$ cat src/rtl/alu_ops_pkg.sv
// Shared ALU op-code encodings and the multicycle ALU state encoding.
// Imported by the ALU control unit and the execute-stage ALU.
package alu_ops_pkg;

  localparam logic [3:0] OP_AND     = 4'b0000;
  localparam logic [3:0] OP_OR      = 4'b0001;
  localparam logic [3:0] OP_NOR     = 4'b0010;
  localparam logic [3:0] OP_ADD     = 4'b0011;
  localparam logic [3:0] OP_LUI     = 4'b0101;
  localparam logic [3:0] OP_SLL     = 4'b0111;
  localparam logic [3:0] OP_SRL     = 4'b1000;
  localparam logic [3:0] OP_ILLEGAL = 4'b1001;

  typedef enum logic [1:0] {
    ST_IDLE  = 2'd0,
    ST_SHIFT = 2'd1,
    ST_DONE  = 2'd2
  } alu_state_t;

  function automatic logic is_shift(input logic [3:0] op);
    return (op == OP_SLL) || (op == OP_SRL);
  endfunction

endpackage

$ cat src/rtl/alu_logic_core.sv
// Single-cycle ALU datapath: AND/OR/NOR/ADD/LUI, pass-B for zero-length
// shifts, and detection of unsupported op codes (which yield zero).
module alu_logic_core
  import alu_ops_pkg::*;
#(
  parameter int DATA_WIDTH = 32
) (
  input  logic [3:0]            op,
  input  logic [DATA_WIDTH-1:0] a,
  input  logic [DATA_WIDTH-1:0] b,
  output logic [DATA_WIDTH-1:0] result,
  output logic                  illegal
);

  always_comb begin
    result  = '0;
    illegal = 1'b0;
    case (op)
      OP_AND: result = a & b;
      OP_OR:  result = a | b;
      OP_NOR: result = ~(a | b);
      OP_ADD: result = a + b;
      OP_LUI: result = {b[15:0], {(DATA_WIDTH-16){1'b0}}};
      // A shift only reaches this core when its amount is zero.
      OP_SLL, OP_SRL: result = b;
      default: begin
        result  = '0;
        illegal = 1'b1;
      end
    endcase
  end

endmodule

$ cat src/rtl/multicycle_alu.sv
// Execute-stage ALU: logic/add/LUI finish in one cycle, SLL/SRL iterate one
// bit per cycle. Handshake: a request is taken on a clock edge where
// ready=1 and start=1; done pulses for one cycle when ALUResult/Zero/IllegalOp
// are fresh; start while ready=0 is dropped, never queued.
module multicycle_alu
  import alu_ops_pkg::*;
#(
  parameter int DATA_WIDTH  = 32,
  parameter int SHAMT_WIDTH = 5
) (
  input  logic                   clk,
  input  logic                   reset,
  input  logic                   start,
  input  logic [3:0]             ALUOperation,
  input  logic [DATA_WIDTH-1:0]  A,
  input  logic [DATA_WIDTH-1:0]  B,
  input  logic [SHAMT_WIDTH-1:0] shamt,
  output logic                   ready,
  output logic                   done,
  output logic [DATA_WIDTH-1:0]  ALUResult,
  output logic                   Zero,
  output logic                   IllegalOp,
  output alu_state_t             state_dbg
);

  alu_state_t             state;
  logic [DATA_WIDTH-1:0]  acc;
  logic [DATA_WIDTH-1:0]  acc_next;
  logic [SHAMT_WIDTH-1:0] cnt;
  logic                   dir_right;
  logic [DATA_WIDTH-1:0]  core_result;
  logic                   core_illegal;

  alu_logic_core #(
    .DATA_WIDTH (DATA_WIDTH)
  ) u_core (
    .op      (ALUOperation),
    .a       (A),
    .b       (B),
    .result  (core_result),
    .illegal (core_illegal)
  );

  assign acc_next  = dir_right ? (acc >> 1) : (acc << 1);
  assign state_dbg = state;

  always_ff @(posedge clk) begin
    if (reset) begin
      state     <= ST_IDLE;
      ready     <= 1'b1;
      done      <= 1'b0;
      ALUResult <= '0;
      Zero      <= 1'b1;
      IllegalOp <= 1'b0;
      acc       <= '0;
      cnt       <= '0;
      dir_right <= 1'b0;
    end else begin
      case (state)
        ST_IDLE: begin
          done <= 1'b0;
          if (start) begin
            ready <= 1'b0;
            if (is_shift(ALUOperation) && (shamt != '0)) begin
              acc       <= B;
              cnt       <= shamt;
              dir_right <= (ALUOperation == OP_SRL);
              IllegalOp <= 1'b0;
              state     <= ST_SHIFT;
            end else begin
              ALUResult <= core_result;
              Zero      <= (core_result == '0);
              IllegalOp <= core_illegal;
              done      <= 1'b1;
              state     <= ST_DONE;
            end
          end
        end
        ST_SHIFT: begin
          acc <= acc_next;
          cnt <= cnt - SHAMT_WIDTH'(1);
          // Publish only on the last step so ALUResult never shows a partial shift.
          if (cnt == SHAMT_WIDTH'(1)) begin
            ALUResult <= acc_next;
            Zero      <= (acc_next == '0);
            done      <= 1'b1;
            state     <= ST_DONE;
          end
        end
        ST_DONE: begin
          done  <= 1'b0;
          ready <= 1'b1;
          state <= ST_IDLE;
        end
        default: begin
          done  <= 1'b0;
          ready <= 1'b1;
          state <= ST_IDLE;
        end
      endcase
    end
  end

endmodule
$ cat config.mk
export PLATFORM = asap7
export DESIGN_NAME = multicycle_alu
export DESIGN_NICKNAME = d
export VERILOG_FILES = /design/src/rtl/alu_ops_pkg.sv /design/src/rtl/alu_logic_core.sv /design/src/rtl/multicycle_alu.sv
export SDC_FILE = /design/constraint.sdc
export NUM_CORES = 1
export LEC_CHECK = 0
export BUFFER_PORTS_ARGS = -buffer_cell BUFx2_ASAP7_75t_R
export CAP_MARGIN = 0
export CORE_MARGIN = 1
export CORE_UTILIZATION = 65
export CORNER = TC
export DETAILED_ROUTE_END_ITERATION = 7
export PLACE_DENSITY = 0.86
export SYNTH_ARGS = -nofsm -noshare
export SYNTH_HDL_FRONTEND = slang
export SYNTH_HIERARCHICAL = 1
export SYNTH_MINIMUM_KEEP_SIZE = 0
export SYNTH_SLANG_ARGS = --single-unit
$ cat constraint.sdc
# times in ps, capacitances in fF
create_clock -name clk -period 1420 [get_ports clk]
set_input_delay 284 -clock clk [delete_from_list [all_inputs] [get_ports clk]]
set_output_delay 284 -clock clk [all_outputs]
set_load 0.5 [all_outputs]
Word-level counts from Yosys, hierarchy flattened. Cells that the tools add are included.

Register bits after elaboration: 76. Input port bits: 76.

$add $sub $neg: 2. Eq/ne operators: 12. Multiplexer cells: 28. Bitwise gates (word level): 4. Reductions and logical operators: 16.

Operators by type and width (count): 32-bit two-way mux (6); 32-bit case mux with 6 select lines (1); 32-bit case mux with 2 select lines (2); 32-bit zero test (2); 32-bit adder (1); 32-bit AND (1); 32-bit NOT (1); 32-bit OR (1); 5-bit two-way mux (2); 5-bit case mux with 2 select lines (1); 1-bit two-way mux (9); 4-bit by 2-bit equality test with 1-bit output, second input constant (2); 4-bit by 3-bit equality test with 1-bit output, second input constant (2); 2-bit inequality test, second input constant (4); 7-bit OR reduction (1); 2-bit two-way mux (3); 1-bit case mux with 2 select lines (3); 2-bit AND reduction (3); 3-bit AND reduction (2); 5-bit by 1-bit equality test with 1-bit output, second input constant (1); 5-bit nonzero test (1); 5-bit by 1-bit subtractor with 5-bit output, second input constant (1); 4-bit by 1-bit equality test with 1-bit output, second input constant (1); 4-bit equality test, second input constant (1); other kinds (10) (10).

Depth between registers and ports, before layout. Gate-level depths: netlist of the first run.

Depth in word-level cells: 7. Mapped depth: 16. Gate-level depth less buffers: 15.

Cells and area by module. The synthesis of the first run kept the hierarchy.

Modules (own cells, without submodules): multicycle_alu (instances 1, cells an instance 514, area each 62.184 um^2, seq. area each 22.162 um^2); alu_logic_core (instances 1, cells an instance 502, area each 55.594 um^2, seq. area each 0.000 um^2).

Least setup slack after synthesis of the first run. OpenSTA, ideal clock, no wires.

Path type: input port to flip-flop. From: input A[0]. To: register Zero. Data arrival time: 766.3 ps. Slack: 633.9 ps. Cell stages on the path: 16. Cells stage by stage: BUFx3 -> AND2x2 -> FAx1 -> INVx1 -> MAJx2 -> MAJx2 -> AO21x1 -> AO221x1 -> AO21x1 -> XOR2x2 -> AO221x1 -> OR4x1 -> OR5x1 -> OR5x1 -> OAI22x1 -> OA31x2.

RTL lines: from (decl) (line multicycle_alu.sv:15) `input logic [DATA_WIDTH-1:0] A,`; 32-bit adder (line alu_logic_core.sv:22) `OP_ADD: result = a + b;`; 32-bit case mux with 6 select lines (line alu_logic_core.sv:18) `case (op)`; named net core_result[28] (line multicycle_alu.sv:31) `logic [DATA_WIDTH-1:0] core_result;`; 32-bit zero test (line multicycle_alu.sv:72) `Zero <= (core_result == '0);`; 1-bit two-way mux (line multicycle_alu.sv:64) `if (is_shift(ALUOperation) && (shamt != '0)) begin`; 1-bit two-way mux (line multicycle_alu.sv:62) `if (start) begin`; 1-bit case mux with 2 select lines (line multicycle_alu.sv:59) `case (state)`; to (signal assigned) (line multicycle_alu.sv:72); to (signal assigned) (line multicycle_alu.sv:85) `Zero <= (acc_next == '0);`; to (decl) (line multicycle_alu.sv:21) `output logic Zero,`.

The timed path passes the listed nets, and every way through them passes these cells. The select of a mux whose other input is x is not followed. A chain may end at the register's enable or synchronous reset.

Worst setup path after layout of the first run.
From: input B[0]. To: register Zero.

RTL lines: from (decl) (line multicycle_alu.sv:16) `input logic [DATA_WIDTH-1:0] B,`; 32-bit adder (line alu_logic_core.sv:22); 32-bit case mux with 6 select lines (line alu_logic_core.sv:18); named net core_result[28] (line multicycle_alu.sv:31); 32-bit zero test (line multicycle_alu.sv:72); 1-bit two-way mux (line multicycle_alu.sv:64); 1-bit two-way mux (line multicycle_alu.sv:62); 1-bit case mux with 2 select lines (line multicycle_alu.sv:59).

The timed path passes the listed nets, and every way through them passes these cells. The select of a mux whose other input is x is not followed.

==> results.toml, run 1 <==
[power_and_ir_drop]
combPwrFrac_pct = 43.3
switchingPower_w = 0.0000681
peakVddDrop_mv = 0.580
power_frac_clock_pct = 20.3
leakage_nw = 108
intPower_w = 0.000135
powerDensity_nw_per_um2 = 1630
switching_share_pct = 33.4
pwr-share-seq_pct = 36.3

[timing]
maxSlewHeadroom_pct = 32.8
hold_viol = 0
layout_setup_ws_ps = 656
fin_crit_sh_pct = 53.8
fmax_mhz = 1310
rsz0062_at_grt = "false"
slew_viol_final = 0
setup_viol = 0
finClkSkew_ps = 4.30
fin_crit_ps = 764
fin_tns_setup_ps = 0
max_slew.worst_pin.slew_ps = 215

[floorplanning]
die_h_um = 15.5
start_util_pct = 66.5
die_x_um = 15.5
pin_count = 114
coreArea_um2 = 177
std_cell_rows = 49
dieArea_um2 = 239

[clocking]
cts_buffer_depth = 2
cts.clk_slew.worst_paths_ps = 22
post_cts.repair.setup_buffers = 0
cts_resized = 0
cts_root_buf = "BUFx4"
cts_tree = "built"
clock-sinks = 76
insertion_delay_ps = 63
holdBufCountCts = 0
cts_buffers = 9
htree_levels = 3

[cells_and_area]
instances_no_fill = 1173
layout.nets = 1148
layout_common_cells = "148 x AO21x1, 114 x AND2x2, 113 x BUFx2"
final_util_pct = 70.4
drive_gt1_share_pct = 44.2
n_antenna_cell = 0
final_common_cell = "AO21x1"
fillers = 1001
syn2layout_area_growth_pct = 5.88

[place]
io_buffers = 113
hpwl_um = 2250
post-place-cells = 1158
gp_congestion = 0.614
place_ws_ps = 592

[global_routing]
grtUsageTotal_pct = 14.3
grt_max_degree = 74
grt_remaining_overflow = 0
grt_pass1_wl_um = 4440
first_global_vias = 8846

[worst_setup_path]
worstSetupStartpointType = "input pin"
endpoint_kind = "flip-flop"
critPathRequiredTime_ps = 1470
cp_max_fo = 9
critPathArrivalTime_ps = 813
critPathKind = "in2reg"
reg2reg_from = "state_dbg[0]"
critPathLaunch = "B[0]"

[job]
cap_violations = 0

[synth]
synthCells = 1016
synth_area_um2 = 118
synthFlopType = "DFFHQNx1"
yosys_warnings = 33
ys_ff_latch = 76
avgSynthCellArea_um2 = 0.116
yosysSeqAreaShare_pct = 18.8
synth_cell_types = 47
synthesis.nets = 1093
async_flop_share_pct = 0

[route]
vias_per_cell = 8.62
dr.pass1.iters = 4
via_count = 10100
drc = 0
wirelength_um = 2930
wl_m4_um = 405
routedWlPerCell_um = 2.50
m2_length_um = 961
drt_iter0_drc = 307
ant_nets = 0
m3_length_um = 1410

[outcome]
status = "finished clean"

[min_path]
hold_path_class = "reg2reg"
min-delay-start = "done"
[power groups by stage]
stage / sequential [W] / combinational [W] / clock (W)
2_1_floorplan: 0.0000760 / 0.0000711 / 0
3_3_place_gp: 0.0000766 / 0.0000866 / 0
3_5_place_dp: 0.0000766 / 0.0000872 / 0
4_1_cts: 0.0000740 / 0.0000875 / 0.0000412
5_1_grt: 0.0000743 / 0.0000914 / 0.0000433
6_report: 0.0000740 / 0.0000883 / 0.0000414
[registers in the layout (all words and copies together), names as in the netlist]
signal     cells
state_dbg      2
Zero           1
cnt            5
IllegalOp      1
acc           32
ALUResult     32
done           1
ready          1
dir_right      1
[logic make-up after synthesis]
family | count (synthesis) | share of synthesized area (%)
adders and majority gates | 44 | 4.98
and+or+nand+nor | 334 | 25.8
xor gates and xnor gates | 57 | 7.77
AOI/OAI and AO/OA | 353 | 34.4
buffers and inverters | 152 | 8.21
DFF | 76 | 18.8
[Yosys cell counts, types with 2 or more instances]
library cell,n,area share [%]
AND2x2,114,8.5
AND3x1,21,1.6
AND4x1,12,1.0
AND5x1,8,0.79
AO21x1,149,11
AO21x2,2,0.17
AO221x1,40,5.0
AO221x2,3,0.41
AO222x2,21,3.1
AO22x1,5,0.56
AO31x2,3,0.59
AO32x1,3,0.30
AOI211x1,6,0.89
AOI21x1,22,2.2
AOI22x1,2,0.25
BUFx2,53,3.3
BUFx3,11,0.82
BUFx4f,2,0.20
BUFx6f,6,0.74
DFFHQNx1,76,19
INVx1,78,2.9
MAJx2,42,4.7
NAND2x1,78,5.8
NAND3x1,4,0.54
NOR2x1,37,2.7
OA211x2,67,6.6
OA21x2,11,0.95
OA31x2,3,0.56
OAI21x1,10,0.99
OAI22x1,4,0.50
OR2x2,14,1.0
OR3x1,30,2.2
OR4x1,8,0.69
OR5x1,4,0.40
XNOR2x2,9,1.2
XOR2x2,47,6.4
[per-layer routing]
layer	part of all wire (%)	global-route usage, %
M2	33	32.2
M3	48	28.9
M4	14	3.31
M5	5.1	5.17
M6	0	0
M7	0	0
[area by class of cell]
class	count	area (µm²)	area share, %
multi-input combinational	788	86.0	68.9
inverter	79	3.47	2.78
timing repair buffer	117	8.59	6.89
clock inverter	3	0.219	0.175
clock buffer	12	1.44	1.16
tap	98	2.86	2.29
sequential	76	22.2	17.8
[worst paths after layout]
check,end,cells after the start,slack [ps]
max,Zero,16,656
min,done,1,55
min reg2reg,done,1,55
max reg2reg,ALUResult[25],8,937
[per-stage QoR]
| step | cell area (µm²) | hold slack [ps] | total power, W |
|---|---|---|---|
| floorplan | 118 | 51.7 | 0.000147 |
| global placement | 123 | 55.1 | 0.000163 |
| detailed placement | 123 | 54.5 | 0.000164 |
| CTS | 125 | 54.4 | 0.000203 |
| global route | 125 | 55.4 | 0.000209 |
| finish | 125 | 55.0 | 0.000204 |
[worst max-delay path: stages]
cell     delay [ps]
BUFx2            26
AND2x2           29
FAx1             28
INVx1            17
MAJx2            31
MAJx2            31
AO21x1           34
AO221x1          49
AO21x1           32
XOR2x2           27
AO221x1          31
OR4x1            39
OR5x1            48
OR5x1            51
OAI22x1          18
OA31x2           35
Power figures use the tool's default switching activity.
==> run 2: changes to the inputs <==
--- a/config.mk
+++ b/config.mk
@@ -8,10 +8,10 @@
 export BUFFER_PORTS_ARGS = -buffer_cell BUFx2_ASAP7_75t_R
 export CAP_MARGIN = 0
 export CORE_MARGIN = 1
-export CORE_UTILIZATION = 65
+export CORE_UTILIZATION = 60
 export CORNER = TC
 export DETAILED_ROUTE_END_ITERATION = 7
-export PLACE_DENSITY = 0.86
+export PLACE_DENSITY = 0.8
 export SYNTH_ARGS = -nofsm -noshare
 export SYNTH_HDL_FRONTEND = slang
 export SYNTH_HIERARCHICAL = 1
==> constraint.sdc (replaced) <==
# times in ps, capacitances in fF
create_clock -name clk -period 760 [get_ports clk]
set_input_delay 152 -clock clk [delete_from_list [all_inputs] [get_ports clk]]
set_output_delay 152 -clock clk [all_outputs]
set_load 0.5 [all_outputs]
==> results.toml, run 2 (synthesized netlist as in run 1, its figures left out) <==
[outcome]
status = "finished clean"

[timing]
max_slew.worst_pin.slew_ps = 232
fin_crit_sh_pct = 82.8
finClkSkew_ps = 3.97
fin_tns_setup_ps = 0
setup_viol = 0
whs_ps = 56.0
fin_crit_ps = 629
maxSlewHeadroom_pct = 27.4
rsz0062_at_grt = "false"
hold_viol = 0
slew_viol_final = 0
fmax_mhz = 1590

[global_routing]
first_global_vias = 8734
grt_max_degree = 45
grt_pass1_wl_um = 4480
grtUsageTotal_pct = 13.4
grt_remaining_overflow = 0

[worst_setup_path]
cp_max_fo = 9
cpMaxStageDelayCell = "OR5x1"
critPathRequiredTime_ps = 812
reg2reg_from = "dir_right"
r2r-end = "Zero"
endpoint_kind = "flip-flop"
worst_r2r_path_depth = 6
critPathArrivalTime_ps = 681
path_cells = "BUFx2, AND2x2, FAx1, INVx1, MAJx2, MAJx2, AO21x1, AO221x1, AO21x1, XOR2x2, AO221x1, OR4x1, OR5x1, OR5x1, OAI22x1, OA31x2"
worstSetupStartpointType = "input pin"
critPathKind = "in2reg"
max_stage_delay_ps = 50
rrSetupSlack_ps = 273

[power_and_ir_drop]
power.total_w = 0.000402
peakVddDrop_mv = 1.35
leakage_nw = 110
powerDensity_nw_per_um2 = 3190

[route]
wirelength_um = 2930
ant_nets = 0
drt_iter0_drc = 318
via_count = 9978
vias_per_cell = 8.45
dr.pass1.iters = 4
drc = 0
routedWlPerCell_um = 2.48

[floorplanning]
std_cell_rows = 51
die_x_um = 16.0
pin_count = 114
dieArea_um2 = 256
start_util_pct = 61.4
die_h_um = 16.0
coreArea_um2 = 192

[clocking]
holdBufCountCts = 0
clock-sinks = 76
cts_root_buf = "BUFx4"
htree_levels = 3
cts_buffers = 9
cts_tree = "built"
insertion_delay_ps = 64
cts_resized = 0
cts_buffer_depth = 2
cts.clk_slew.worst_paths_ps = 24
post_cts.repair.setup_buffers = 0

[cells_and_area]
syn2layout_area_growth_pct = 6.78
reg_top3 = "ALUResult: 32 flops, acc: 32 flops, cnt: 5 flops"
layout.nets = 1152
fillers = 1108
layout_common_cells = "148 x AO21x1, 114 x AND2x2, 113 x BUFx2"
n_antenna_cell = 0
final_common_cell = "AO21x1"
drive_gt1_share_pct = 44.4

[place]
hpwl_um = 2280
io_buffers = 113
gp_congestion = 0.605

[min_path]
hold_end = "done"
min_delay_path_depth = 1
min-delay-start = "done"
hold_path_class = "reg2reg"

[job]
cap_violations = 0
-- run 2: cell types whose count changed in the layout (fill, tap and decap cells not counted), sizes merged --
| cell | previous run | this run |
|---|---|---|
| BUF | 129 | 133 |
-- run 2: final cells by class --
type                            count  area, µm²  share of cell area [%]
Timing Repair Buffer              121       8.94                    7.11
Clock buffer                       12       2.00                    1.59
Multi-Input combinational cell    788       86.0                    68.4
Tap cell                          102       2.97                    2.36
Inverter                           79       3.47                    2.76
Sequential cell                    76       22.2                    17.6
Clock inverter                      3      0.262                   0.209
-- run 2: worst max-delay path by stage --
| stage | start | endpoint | slack [ps] | depth (start not counted) |
|---|---|---|---|---|
| detailed placement | B[0] | Zero | 66 | 16 |
| floorplan | A[0] | Zero | 106 | 16 |
| CTS | B[0] | Zero | 136 | 16 |
| finish | B[0] | Zero | 131 | 16 |
| global placement | B[0] | Zero | 67 | 16 |
| global route | B[0] | Zero | 122 | 16 |
-- run 2: power breakdown --
part | internal (W) | switching [W]
Combinational | 0.0000863 | 0.0000780
Sequential | 0.000131 | 0.00000751
Clock | 0.0000549 | 0.0000443
Total | 0.000272 | 0.000130
-- run 2: worst max-delay path, delay by kind of cell --
kind	cells	cell delay (ps)
simple gates	4	168
buf+inv	2	43
compound gates	6	196
xor+xnor	1	27
fa+ha+maj	3	90
-- run 2: stage by stage --
stage	instance area (µm²)	std cells	setup WS, ps	utilization (%)
floorplan	118	1016	106	-
global route	126	1181	122	65.6
global placement	124	1166	67.4	64.4
CTS	126	1181	136	65.6
finish	126	1181	131	65.6
detailed placement	124	1166	65.9	64.4
-- run 2: routing by layer --
layer	part of all wire (%)	track usage, %	routed length, µm	vias to the layer above
M7	0	0	0	-
M6	0	0	0	0
M5	3.5	3.37	104	0
M4	14	2.27	404	102
M3	48	27.1	1410	820
M2	34	31.8	1010	5268
M1	-	-	-	3788
==> run 3: changes to the inputs <==
--- a/config.mk
+++ b/config.mk
@@ -5,13 +5,14 @@
 export SDC_FILE = /design/constraint.sdc
 export NUM_CORES = 1
 export LEC_CHECK = 0
+export ABC_AREA = 1
 export BUFFER_PORTS_ARGS = -buffer_cell BUFx2_ASAP7_75t_R
 export CAP_MARGIN = 0
 export CORE_MARGIN = 1
-export CORE_UTILIZATION = 60
+export CORE_UTILIZATION = 55
 export CORNER = TC
 export DETAILED_ROUTE_END_ITERATION = 7
-export PLACE_DENSITY = 0.8
+export PLACE_DENSITY = 0.77
 export SYNTH_ARGS = -nofsm -noshare
 export SYNTH_HDL_FRONTEND = slang
 export SYNTH_HIERARCHICAL = 1
==> constraint.sdc (replaced) <==
# times in ps, capacitances in fF
create_clock -name clk -period 520 [get_ports clk]
set_input_delay 104 -clock clk [delete_from_list [all_inputs] [get_ports clk]]
set_output_delay 104 -clock clk [all_outputs]
set_load 0.5 [all_outputs]
==> results.toml, run 3 <==
[outcome]
status = "finished clean"

[synth]
async_flop_share_pct = 0
synth.most_common_cell = "NOR2x1"
yosysSeqAreaShare_pct = 16.1
synthesis.nets = 1325
synthCells = 1248
synth_common_cells = "195 x NOR2x1, 170 x NAND2x1, 161 x OAI21x1"
ys_top_cells_by_area = "DFFHQNx1 16%, OAI21x1 14%, NOR2x1 12%"
synthFlopType = "DFFHQNx1"
ys_ff_latch = 76
synth_top_area_share_pct = 16.1
synth_cell_types = 41
yosys_warnings = 33
avgSynthCellArea_um2 = 0.110
synth_area_um2 = 138
yosys.area.top_type = "DFFHQNx1"

[global_routing]
grt_pass1_wl_um = 4870
grt_max_degree = 78
grtUsageTotal_pct = 12.0
first_global_vias = 9718
grt_remaining_overflow = 0

[route]
via_count = 10500
dr.pass1.iters = 4
ant_nets = 0
drc = 0
drt_iter0_drc = 155
vias_per_cell = 7.28
wirelength_um = 3150
routedWlPerCell_um = 2.18

[floorplanning]
start_util_pct = 55.7
die_h_um = 17.8
die_x_um = 17.8
std_cell_rows = 58
coreArea_um2 = 247
pin_count = 114
dieArea_um2 = 318

[timing]
slew_viol_final = 0
layout_setup_ws_ps = 104
fin_crit_ps = 416
max_slew.worst_pin.slew_ps = 161
hold_viol = 0
finClkSkew_ps = 5.36
setup_viol = 0
fin_tns_setup_ps = 0
fmax_mhz = 2400
maxSlewHeadroom_pct = 49.7
rsz0062_at_grt = "false"
fin_crit_sh_pct = 80.1

[min_path]
hold_path_class = "in2reg"

[clocking]
htree_levels = 3
clock-sinks = 76
cts_buffers = 9
holdBufCountCts = 0
cts.clk_slew.worst_paths_ps = 26
insertion_delay_ps = 65
cts_tree = "built"
post_cts.repair.setup_buffers = 0
cts_root_buf = "BUFx4"
cts_buffer_depth = 2
cts_resized = 0

[worst_setup_path]
path_cells = "BUFx2, AND2x2, FAx1, NOR3x1, OAI21x1, INVx2, AOI21x1, OAI21x1, AND2x2, OAI21x1, NOR2x1, NAND2x1, NOR2x1, NAND3x1, NOR2x1, AOI21x1, OAI21x1"
max_stage_delay_ps = 45
critPathRequiredTime_ps = 578
critPathArrivalTime_ps = 474
endpoint_kind = "flip-flop"
cp_common_cell = "OAI21x1"
worstSetupStartpointType = "input pin"
cp_max_fo = 5
critPathKind = "in2reg"
cpMaxStageDelayCell = "FAx1"

[place]
io_buffers = 113
post-place-cells = 1433
gp_congestion = 0.607
place_ws_ps = 37.4
hpwl_um = 2650

[power_and_ir_drop]
powerDensity_nw_per_um2 = 4440
leakage_nw = 119
peakVddDrop_mv = 2.87
power.total_w = 0.000654

[cells_and_area]
instances_no_fill = 1449
final_common_cell = "NOR2x1"
drive_gt1_share_pct = 23.6
n_antenna_cell = 0
layout.nets = 1405
layout_common_cells = "195 x NOR2x1, 170 x NAND2x1, 161 x OAI21x1"
reg_top3 = "ALUResult: 32 flops, acc: 32 flops, cnt: 5 flops"
syn2layout_area_growth_pct = 7.12

[job]
cap_violations = 0
-- run 3: changes by cell type after synthesis, moves of 26 or more --
cell	delta
OA211x2	-65
AND2x2	-58
AO21x1	-58
MAJx2	-42
NOR2x1	+158
AOI21x1	+96
INVx1	+51
OAI21x1	+151
NAND2x1	+92
BUFx2	-26
-- run 3: area by class of cell --
type	count	area, µm²
fill	1482	99.5
inverter	139	6.28
timing repair buffer	129	9.99
clock inverter	3	0.219
tap	116	3.38
clock buffer	13	1.71
multi-input combinational	973	104
sequential	76	22.2
-- run 3: final timing paths --
path	start	cells after the start	slack, ps	to
max	B[0]	17	104	Zero
min	shamt[0]	3	64	cnt[0]
max reg2reg	state_dbg[1]	7	132	ALUResult[20]
min reg2reg	IllegalOp	2	67	IllegalOp
-- run 3: cells by family (layout without fill, tap and decap cells) --
| kind of cell | count (synthesis) | count (layout) | share of synthesized area [%] |
|---|---|---|---|
| compound gates | 423 | 423 | 35.1 |
| xor+xnor | 54 | 54 | 6.37 |
| fa+ha+maj | 1 | 1 | 0.148 |
| buf+inv | 199 | 284 | 8.57 |
| flops | 76 | 76 | 16.1 |
| simple gates | 495 | 495 | 33.7 |
-- run 3: layer usage --
layer | routed length [µm] | global-route usage (%)
M7 | 0 | 0
M6 | 0 | 0
M5 | 111 | 3.08
M4 | 302 | 1.88
M3 | 1570 | 24.8
M2 | 1170 | 28.1
-- run 3: worst max-delay path: cells and delay by family --
family                   cells  cell delay [ps]
AND/OR/NAND/NOR              8              167
AO/OA/AOI/OAI                6              118
adder cells (fa/ha/maj)      1               45
buffers and inverters        2               36
-- run 3: where the power goes --
group	total [W]	internal (W)	switching (W)	leakage, nW
registers	0.000208	0.000197	0.0000103	17.0
logic	0.000319	0.000128	0.000191	99.4
clock network	0.000127	0.0000643	0.0000631	2.46
-- run 3: metrics by stage --
step	util [%]	cell area, µm²	hold WS, ps
after global placement	58.9	146	66.7
after CTS	59.7	147	62.7
after detailed placement	58.9	146	67.4
after global routing	59.7	147	59.8
final	59.7	147	63.9
after floorplan	-	138	63.6
